===== src/rtl/obuf_streamer.sv =====
`default_nettype none
// +--------------------------------------------------------------------------+
// | obuf_streamer: drains the OBUF circular buffer onto a valid/ready stream  |
// | Rev 1.0                                                                   |
// +--------------------------------------------------------------------------+
module obuf_streamer #(
  parameter int unsigned OBUF    = 'h1400,
  parameter int unsigned OBUF_SZ = 'h400,
  parameter int          ASZ     = 17,
  parameter int          PSZ     = $clog2(OBUF_SZ)
) (
  input  logic           clk,
  input  logic           rst,
  input  logic           en,
  input  logic [PSZ-1:0] wp,
  output logic           mem_req,
  output logic [ASZ-1:0] mem_addr,
  input  logic           mem_gnt,
  input  logic [7:0]     mem_vo,
  output logic           tx_valid,
  output logic [7:0]     tx_data,
  input  logic           tx_ready,
  output logic [PSZ-1:0] rp,
  output logic           empty,
  output logic           busy
);

  localparam logic [1:0] S_IDLE = 2'd0;
  localparam logic [1:0] S_REQ  = 2'd1;
  localparam logic [1:0] S_WAIT = 2'd2;
  localparam logic [1:0] S_SEND = 2'd3;

  logic [1:0]     state_q, state_d;
  logic [PSZ-1:0] rp_q, rp_d;
  logic [PSZ-1:0] rp_inc;
  logic [7:0]     tx_data_q, tx_data_d;

  // PSZ-bit arithmetic gives the modulo-OBUF_SZ wrap for free.
  assign rp_inc = rp_q + PSZ'(1);

  assign empty    = (rp_q == wp);
  assign rp       = rp_q;
  assign tx_data  = tx_data_q;
  assign mem_addr = ASZ'(OBUF) + ASZ'(rp_q);

  always_ff @(posedge clk) begin
    if (rst) begin
      state_q   <= S_IDLE;
      rp_q      <= '0;
      tx_data_q <= '0;
    end else begin
      state_q   <= state_d;
      rp_q      <= rp_d;
      tx_data_q <= tx_data_d;
    end
  end

  always_comb begin
    state_d   = state_q;
    rp_d      = rp_q;
    tx_data_d = tx_data_q;
    case (state_q)
      S_IDLE: begin
        if (en && !empty) state_d = S_REQ;
      end
      S_REQ: begin
        if (mem_gnt) state_d = S_WAIT;
      end
      S_WAIT: begin
        // Read data is valid in the cycle following the grant.
        tx_data_d = mem_vo;
        state_d   = S_SEND;
      end
      S_SEND: begin
        if (tx_ready) begin
          rp_d    = rp_inc;
          state_d = (en && (rp_inc != wp)) ? S_REQ : S_IDLE;
        end
      end
      default: state_d = S_IDLE;
    endcase
  end

  always_comb begin
    mem_req  = (state_q == S_REQ);
    tx_valid = (state_q == S_SEND);
    busy     = (state_q != S_IDLE);
  end

endmodule
`default_nettype wire


===== config.mk =====
export PLATFORM = ihp-sg13g2
export DESIGN_NAME = obuf_streamer
export DESIGN_NICKNAME = d
export VERILOG_FILES = /design/src/rtl/obuf_streamer.sv
export SDC_FILE = /design/constraint.sdc
export NUM_CORES = 1
export LEC_CHECK = 0
export BUFFER_PORTS_ARGS = -buffer_cell sg13g2_buf_2
export CAP_MARGIN = 20
export CORE_MARGIN = 20
export CORE_UTILIZATION = 53
export CTS_CLUSTER_DIAMETER = 30
export CTS_CLUSTER_SIZE = 7
export DETAILED_ROUTE_END_ITERATION = 12
export PLACE_DENSITY = 0.9
export SKIP_LAST_GASP = 1
export SYNTH_ARGS = -nofsm -noshare
export SYNTH_HDL_FRONTEND = slang
export SYNTH_SLANG_ARGS = --single-unit

===== constraint.sdc =====
create_clock -name clk -period 1.9 [get_ports clk]
set_clock_uncertainty 0.05 [all_clocks]
set_input_delay 0.095 -clock clk [delete_from_list [all_inputs] [get_ports clk]]
set_output_delay 0.095 -clock clk [all_outputs]
set_load 0.1 [all_outputs]

# ---- Yosys cells after proc, flatten, opt, wreduce, memory -nomap -nowiden
# Cells that the tools add are included.
dict set report classes {
  add_sub_neg 2
  n_eq_ne 8
  mux 5
  reduce_logical 7
}
# cell n
set ops {}
lappend ops {{$add 13x10->14 const A} 1}
lappend ops {{$add 10x1->10 const B} 1}
lappend ops {{$eq 10x10->1} 1}
lappend ops {{$ne 10x10->1} 1}
lappend ops {{$pmux 2 s4} 1}
lappend ops {{$mux 2} 3}
lappend ops {{$eq 2x2->1 const B} 2}
lappend ops {{$ne 2x1->1 const B} 2}
lappend ops {{$reduce_and 3->1} 1}
lappend ops {{$eq 2x1->1 const B} 1}
lappend ops {{$logic_and 1x1->1} 2}
lappend ops {{$logic_not 2->1} 1}
lappend ops {{$ne 2x2->1 const B} 1}
lappend ops {{$reduce_and 2->1} 1}
lappend ops {{$reduce_bool 2->1} 1}
lappend ops {{$logic_not 1->1} 1}
lappend ops {{$mux 1} 1}
dict set report word_totals {
  ff_bits 20
  input_bits 23
  output_inout_bits 39
  wordCells 25
}

# ---- Logic depth before layout (Yosys ltp)
# Gate-level depths: netlist of the first run.
dict set report depth {
  depth_word 6
  mapped_depth 6
  ltp_nobuf 5
}

# ---- Least setup slack after synthesis of the first run
# No wires, ideal clock.
dict set report synth_path {
  path_type {register -> register}
  from {reg rp_q[0], in the netlist rp[0]}
  to {reg rp_q[9], in the netlist rp[9]}
  setup_ps 124
  t_arrival_ps 1368
  required_time_ps 1726
  slack_ps 357
  stages_incl_launch_ff 6
  path_buffers 0
  synth_period_minus_slack_ps 1543
  path_cell_list {dfrbpq_1 > nand2_1 > nor4_2 > nand3_1 > xor2_1 > nor2_1}
}
dict set report synth_via {
  elab_chain_len 1
}
# element line_no
set synth_lines {}
lappend synth_lines {{start, declared} 34} ;# logic [PSZ-1:0] rp_q, rp_d;
lappend synth_lines {{start signal, assigned} 53} ;# rp_q <= rp_d;
lappend synth_lines {{$add 10x1->10} 39} ;# assign rp_inc = rp_q + PSZ'(1);
# Every way passes these cells.
# A chain may end at the register's enable or synchronous reset.

# ---- Final worst setup path of the first run
dict set report layout_path {
  from {reg rp_q[8], in the netlist rp[8]}
  to {out empty}
}
dict set report layout_via {
  elab_chain_len 1
}
# element line_no
set layout_lines {}
lappend layout_lines {{$eq 10x10->1} 41} ;# assign empty = (rp_q == wp);
lappend layout_lines {{end, declared} 24} ;# output logic empty,
# Every way passes these cells.

==> metrics.cfg, run 1 <==
[sta]
rsz0062_at_grt=false
tns_ps=0
worst_slew_pin_slew_ps=290
drv_fanout=0
finalHoldViolations=0
finalSetupViolCount=0
max_freq_mhz=718
final_max_slew_viol_count=0
min_period_ps=1390
min_period_over_period_pct=73.3
max_slew_margin_pct=88.5

[clock_network]
cts_buffers=5
ctsHtreeMaxLevel=2
clockBufferDepth=2
clock-root-buffer=buf_2
cts.sinks=20
post-cts-setup-buffers=0
clkLatencyLatePin_ps=190
path_clk_slew_ps=60
holdBufCountCts=0
cts_tree=built
cts_resized=0

[grt]
grt_pass1_wl_mm=7.32
antenna_found_initial=0
grt.overflow.total=0
grt_usage_pct=6.12
grt_max_degree=9
grt_pass1_vias=1183

[yosys]
yosys_warnings=1
synth_area_leaders=dfrbpq_1 42%, xor2_1 10%, nand2_1 7.5%
synthCells=163
synth.ff_latch_count=20
syn-cell-area_um2=2330
seq_area_frac_synth_pct=42.1
netlist.area_leader.share_pct=42.1
synth_area_leader_cell=dfrbpq_1
postSynthAreaPerCell_um2=14.3
synth_cell_types=24

[placed_design]
place_inst=227
gp_congestion=0.541
place_hpwl_mm=4.07
port_buffers=54

[min_path]
holdPathEnd=tx_data[5]
min-delay-start=rst
hold_class=in2reg
hold_depth=2

[floorplanning]
die_x_um=106
nWellTaps=0
die_area_um2=11300
num_rows=16
io_pins=62
start_util_pct=58.6
coreArea_um2=3980
die_h_um=106

[route]
via_count=1108
drc=0
wl_per_cell_um=21.0
drtIter0Drc=113
ant_nets=0
wirelength_mm=4.86
wl_metal2_mm=2.78
wl_metal3_mm=2.01
viasPerCell=4.78
metal4WireLength_um=71
drt_first_pass_iters=4

[critical_path]
ff2ff_path_depth=6
ff2ff_setup_slack_ps=600
r2r-start=rp[0]
end_kind=output pin
start_kind=flip-flop
arrival_ps=1250
crit_fanout=7
crit_type=reg2out
cp.required_ps=1750
rr_endpoint=rp[9]

[power_and_ir_drop]
vdd_drop_max_uv=1980
p_leak_nw=77.1
p_per_area_nw_per_um2=298

[final_layout]
final_common_cell=buf_2
antennaDiodeCount=0
fillers=205
drive_above_1_share_pct=25.9
layout.nets=257
fin_cells=232
layout_common_cells=59 x buf_2, 24 x nand2_1, 22 x tiehi
syn2layout_area_growth_pct=25.4

[flow_run]
max-cap-violations=0

[status]
outcome=completed

## critical path: stages (launching register included)
cell      delay, ps
dfrbpq_1        240
xor2_1          130
nor4_1          220
nand4_1         180
inv_1            60
buf_2           220
## cell families after synthesis
kind of cell / synth area share (%)
AO/OA/AOI/OAI: 9.03
XOR/XNOR: 12.5
buffers and inverters: 8.10
flip-flops: 42.1
multiplexers: 2.34
other: 0.623
AND/OR/NAND/NOR: 25.4
## report_power, final
part           internal, mW  total (mW)  switching [mW]
combinational        0.0366       0.148           0.111
sequential            0.578       0.583         0.00465
clock                0.0524       0.140          0.0875
## layout make-up
type,count,area [um2],area share (%)
Clock buffer,5,45.4,1.55
Inverter,5,27.2,0.932
Multi-Input combinational cell,116,1150,39.3
Sequential cell,20,980,33.5
Tie cell,27,196,6.71
Timing Repair Buffer,59,526,18.0
## cell usage after synthesis, drive strengths merged
cell type / instances
a21oi: 13
a221oi: 1
a22oi: 3
and2: 2
buf: 20
dfrbpq: 20
inv: 5
mux2: 3
nand2: 24
nand2b: 1
nand3: 5
nand4: 1
nor2: 17
nor2b: 11
nor3: 3
nor4: 5
o21ai: 5
or2: 2
tiehi: 1
tielo: 1
xnor2: 4
xor2: 16
## stage by stage
| step | hold slack [ps] | power (mW) | setup WS (ps) | utilization [%] | area [um2] |
|---|---|---|---|---|---|
| global placement | 214 | 0.737 | 667 | 72.3 | 2880 |
| global route | 4.96 | 0.897 | 319 | 73.4 | 2920 |
| finish | 12.7 | 0.871 | 507 | 73.4 | 2920 |
| floorplan | 151 | 0.708 | 357 | - | 2510 |
| CTS | 10.0 | 0.874 | 479 | 73.4 | 2920 |
| detailed placement | 220 | 0.739 | 607 | 72.3 | 2880 |
## flip-flops by register name, indices dropped and copies added, names as in the netlist
register,cells
rp,10
state_q,2
tx_data,8
## routing by layer
layer / GRT usage [%] / part of all wire, % / vias to the layer above
Metal4: 0 / 1.5 / 0
Metal3: 8.85 / 41 / 9
Metal1: - / - / 644
Metal5: 0 / 0 / -
Metal2: 16.7 / 57 / 455
## worst max-delay path by stage
stage / startpoint / end / slack, ps / depth (start not counted)
after floorplan: rp[0] / rp[9] / 360 / 5
after global placement: rp[2] / state_q[0] / 670 / 6
after detailed placement: rp[2] / rp[9] / 610 / 6
after CTS: rp[8] / empty / 480 / 5
after global routing: rp[8] / empty / 320 / 5
final: rp[8] / empty / 510 / 5
Note: power is estimated with default switching activity, not from simulation.
==> inputs of run 2 (changes only) <==
- CORE_UTILIZATION: 53 -> 44
- PLACE_DENSITY: 0.9 -> 0.8
- clock period: 1.9 -> 1.1 ns (I/O delays scaled with it)
==> run 2 against run 1 <==
The flow now finishes with violations (negative setup slack); first-iteration DRC count decreased by 34%; final cell count increased by 14%; sequential power increased by 73%; worst hold slack got worse by 4.5 ps; utilization decreased by 5.0 points; die area increased by 13%; global-route usage increased by 0.50 points; clock power increased to 2.6 times the previous value.
==> metrics.cfg, run 2 (same netlist as run 1, synthesis figures left out) <==
[status]
outcome=finished with violations
violations=negative setup slack

[critical_path]
crit_type=reg2out
end_kind=output pin
cp.required_ps=1000  ; -750 ps
arrival_ps=1130  ; -120 ps
start_kind=flip-flop
crit_fanout=2  ; -5
r2r-start=rp[4]
critPathLaunch=rp[8]
ff2ff_setup_slack_ps=-30  ; -630 ps

[final_layout]
fillers=240  ; +17%
syn2layout_area_growth_pct=44.9
largest_reg_flops=10  ; unchanged
fin_cells=264  ; +14%
antennaDiodeCount=0  ; unchanged
layout.nets=287  ; +12%
final_common_cell=buf_2
drive_above_1_share_pct=30.7  ; +4.8 points
layout_common_cells=54 x buf_2, 27 x buf_1, 23 x nand2_1
fin_util_pct=68.4  ; -5.0 points

[sta]
rsz0062_at_grt=true
min_period_ps=1240
max_freq_mhz=809
final_max_slew_viol_count=0  ; unchanged
worst_slew_pin_slew_ps=223  ; -66.5 ps
finalSetupViolCount=3  ; +3
drv_fanout=0  ; unchanged
hold_ws_ps=8.25  ; -4.48 ps
finalHoldViolations=0  ; unchanged
fin_ws_ps=-137  ; -643 ps
max_slew_margin_pct=91.1  ; +2.7 points
min_period_over_period_pct=112

[power_and_ir_drop]
finalPower_mw=1.67  ; +91%
p_comb_share_pct=17.5  ; +0.6 points
p_per_area_nw_per_um2=494  ; +66%
power_frac_clock_pct=21.8  ; +5.7 points
vdd_drop_max_uv=6960  ; +250%
p_sw_share_pct=23.3  ; -0.029 points
seqPwrFrac_pct=60.7  ; -6.3 points
p_int_mw=1.28  ; +92%
p_leak_nw=120  ; +55%
p_sw_mw=0.388  ; +91%

[floorplanning]
nWellTaps=0  ; unchanged
start_util_pct=47.2  ; -11 points
coreArea_um2=4930  ; +24%
die_x_um=113  ; +6.1%
die_area_um2=12700  ; +13%
io_pins=62  ; unchanged
die_h_um=113  ; +6.1%
num_rows=18  ; +2

[route]
ant_nets=0  ; unchanged
drc=0  ; unchanged
wirelength_mm=5.97  ; +23%
drt_first_pass_iters=4  ; unchanged
viasPerCell=4.97  ; +4.0%
wl_per_cell_um=22.6  ; +7.9%
via_count=1311  ; +18%
drtIter0Drc=75  ; -34%

[grt]
antenna_found_initial=0  ; unchanged
grt_max_degree=9  ; unchanged
grt_pass1_vias=1375  ; +16%
grt.overflow.total=0  ; unchanged
grt_pass1_wl_mm=8.94  ; +22%
grt_usage_pct=6.62  ; +0.50 points

[min_path]
hold_class=in2reg
min-delay-start=mem_vo[5]

[flow_run]
max-cap-violations=0  ; unchanged

[clock_network]
cts_buffers=5  ; unchanged
ctsHtreeMaxLevel=2  ; unchanged
cts.sinks=20  ; unchanged
clkLatencyLatePin_ps=190  ; about the same
cts_tree=built
path_clk_slew_ps=40  ; -20 ps
clockBufferDepth=2  ; unchanged
clock-root-buffer=buf_4

[placed_design]
place_inst=239  ; +5.3%
place_hpwl_mm=4.60  ; +13%
port_buffers=54  ; unchanged
place_ws_ps=-23.7  ; -631 ps
gp_congestion=0.514  ; -5.0%

[run 2: cell types whose count changed in the layout (fill, tap and decap cells not counted), sizes merged]
cell         before  now
dlygate4sd3       0    8
buf              64   88
[run 2: worst max-delay path, cell delays in order (launching register included)]
cell	delay, ps
dfrbpq_2	190
xor2_1	120
nor4_2	180
nand4_1	190
buf_1	110
inv_2	50
buf_16	90
[run 2: power by group through the flow]
stage | clock, mW | sequential [mW] | combinational, mW
6_report | 0.364 | 1.01 | 0.291
3_5_place_dp | 0 | 1.02 | 0.261
3_3_place_gp | 0 | 1.02 | 0.259
5_1_grt | 0.401 | 1.01 | 0.309
2_1_floorplan | 0 | 1.06 | 0.162
4_1_cts | 0.368 | 1.01 | 0.282
[run 2: final cells by class]
class                           instances  area (um2)  share of cell area, %
Sequential cell                        20         998                   29.6
Clock buffer                            7        87.1                   2.58
Tie cell                               27         196                   5.81
Inverter                                5        29.0                  0.860
Timing Repair Buffer                   89         862                   25.5
Multi-Input combinational cell        116        1200                   35.6
[run 2: final timing paths]
kind,depth (start not counted),to
worst min-delay path,3,tx_data[5]
worst max-delay path,6,empty
worst max register to register,6,state_q[0]
worst min register to register,2,tx_data[2]
[run 2: metal layers]
metal	track usage [%]	vias up	wire (um)	share of wire [%]
Metal4	0.231	0	184	3.1
Metal1	-	709	-	-
Metal5	0	-	0	0
Metal3	9.54	40	2410	40
Metal2	17.8	562	3380	57
[run 2: what timing repair did]
action | in CTS | in global routing
endpoints found under the setup margin | 2 | 9
hold buffers | 7 | 1
pin swaps | 7 | 10
resized for setup | 3 | 4
hold endpoints to repair | 7 | 1
setup buffers | 10 | 7
[run 2: per-stage QoR]
| step | instance area [um2] | TNS [ps] |
|---|---|---|
| finish | 3370 | -184 |
| global route | 3370 | -566 |
| CTS | 3310 | -179 |
| detailed placement | 3030 | -41.8 |
| global placement | 3030 | 0 |
| floorplan | 2540 | -513 |
==> inputs of run 3 (changes only) <==
- CORE_MARGIN: 20 -> 18
- CORE_UTILIZATION: 44 -> 49
- PLACE_DENSITY: 0.8 -> 0.84
- clock period: 1.1 -> 1.4 ns (I/O delays scaled with it)
==> run 3 against run 2 <==
The run now ends clean; sequential share of layout area is 2.1 points higher; global-route usage is 0.28 points lower; via count is 7.8% lower; critical path depth is 1 lower; wire length is 16% lower; register-to-register slack better by 210 ps; largest cell class unchanged; final cell count is 6.8% lower; die area is 13% lower; non-clock buffer count is 19 lower; critical endpoint unchanged; first-iteration DRC count is 31% lower; total power is 26% lower; worst setup slack better by 230 ps.
==> metrics.cfg, run 3 (same netlist as run 1, synthesis figures left out) <==
[critical_path]
cp_cell_sequence=xor2_1 > nor3_1 > nand4_1 > inv_2 > buf_4
r2r-start=rp[0]
arrival_ps=1190  ; +60 ps
cp.required_ps=1280  ; +280 ps
start_kind=flip-flop
slowest_stage=dfrbpq_2
crit_fanout=6  ; +4
critPathLaunch=rp[4]
end_kind=output pin
crit_type=reg2out
ff2ff_path_depth=6  ; unchanged
slowest_delay_ps=230  ; +40 ps

[final_layout]
antennaDiodeCount=0  ; unchanged
seq_area_um2=992  ; -0.55%
syn2layout_area_growth_pct=34.6
layout.nets=268  ; -6.6%
fillers=246  ; +2.5%
largest_reg_flops=10  ; unchanged
fin_cells=246  ; -6.8%
multiInputGateArea_um2=1160  ; -3.8%
drive_above_1_share_pct=28.0  ; -2.6 points
layout_common_cells=58 x buf_2, 24 x nand2_1, 22 x tiehi
final_common_cell=buf_2

[clock_network]
clockBufferDepth=2  ; unchanged
path_clk_slew_ps=70  ; +30 ps
clock-root-buffer=buf_2
cts_buffers=5  ; unchanged
cts.sinks=20  ; unchanged
clkLatencyLatePin_ps=200  ; about the same
cts_tree=built
ctsHtreeMaxLevel=2  ; unchanged

[sta]
min_period_ps=1310
rsz0062_at_grt=false
finalHoldViolations=0  ; unchanged
min_period_over_period_pct=93.5
drv_fanout=0  ; unchanged
finalSetupViolCount=0  ; -3
worst_slew_pin_slew_ps=336  ; +113 ps
tns_ps=0  ; +184 ps
max_slew_margin_pct=86.6  ; -4.5 points
max_freq_mhz=764
final_max_slew_viol_count=0  ; unchanged

[route]
viasPerCell=4.91  ; -1.0%
ant_nets=0  ; unchanged
via_count=1209  ; -7.8%
wirelength_mm=5.04  ; -16%
wl_per_cell_um=20.5  ; -9.4%
drtIter0Drc=52  ; -31%
drc=0  ; unchanged
drt_first_pass_iters=4  ; unchanged

[floorplanning]
coreArea_um2=4670  ; -5.3%
num_rows=18  ; unchanged
io_pins=62  ; unchanged
start_util_pct=49.9  ; +2.6 points
die_h_um=105  ; -6.9%
die_area_um2=11000  ; -13%
die_x_um=105  ; -6.9%
nWellTaps=0  ; unchanged

[flow_run]
max-cap-violations=0  ; unchanged

[power_and_ir_drop]
vdd_drop_max_uv=3310  ; -53%
p_per_area_nw_per_um2=396  ; -20%
p_leak_nw=111  ; -7.0%

[grt]
grt_pass1_vias=1213  ; -12%
grt_pass1_wl_mm=7.60  ; -15%
grt.overflow.total=0  ; unchanged
grt_max_degree=9  ; unchanged
antenna_found_initial=0  ; unchanged
grt_usage_pct=6.34  ; -0.28 points

[placed_design]
port_buffers=54  ; unchanged
place_hpwl_mm=3.97  ; -14%
place_inst=228  ; -4.6%
gp_congestion=0.497  ; -3.4%

[min_path]
min-delay-start=mem_gnt
hold_class=in2reg
hold_depth=5  ; +2

[status]
outcome=completed

[run 3: layout make-up]
cell class / instances / share of cell area [%]
inverters: 5 / 0.926
flip-flops and latches: 20 / 31.7
repair buffers: 70 / 22.1
multi-input cells: 116 / 36.9
tie cells: 27 / 6.25
clock buffers: 8 / 2.14
[run 3: power by group]
part / switching, mW / internal (mW)
registers: 0.00672 / 0.784
clock network: 0.135 / 0.0952
logic: 0.155 / 0.0636
total: 0.297 / 0.943
[run 3: metrics by stage]
| stage | setup slack [ps] | instance area, um2 | total power, mW | hold WS, ps | util (%) |
|---|---|---|---|---|---|
| after floorplan | 13.3 | 2520 | 0.962 | 126 | - |
| after global placement | 225 | 2900 | 1.00 | 190 | 62.0 |
| after detailed placement | 197 | 2900 | 1.01 | 195 | 62.0 |
| after CTS | 23.1 | 3100 | 1.24 | 10.3 | 66.4 |
| after global routing | 4.68 | 3140 | 1.28 | 103 | 67.1 |
| final | 90.5 | 3140 | 1.24 | 96.3 | 67.1 |
[run 3: worst paths after layout]
path                endpoint  slack [ps]
setup / recovery       empty          90
hold reg to reg   tx_data[5]         260
hold / removal    state_q[1]         100
setup reg to reg  state_q[0]         180
[run 3: timing repair]
action	4_1_cts	5_1_grt
gates cloned	0	0
setup buffers	0	1
hold buffers	8	1
setup endpoints to repair	1	1
pin swaps	0	1
endpoints found under the hold margin	8	1
gates resized for setup	1	2
[run 3: layer usage]
| metal | wire [um] | vias up | global-route usage [%] |
|---|---|---|---|
| Metal4 | 107 | 0 | 0 |
| Metal3 | 2020 | 20 | 8.75 |
| Metal2 | 2910 | 518 | 17.8 |
| Metal5 | 0 | - | 0 |
| Metal1 | - | 671 | - |
[run 3: worst max-delay path: cells and delay by family, from the launching register on]
family	cells	cell delay, ps
flops	1	230
buf+inv	2	220
xor+xnor	1	120
simple gates	2	430
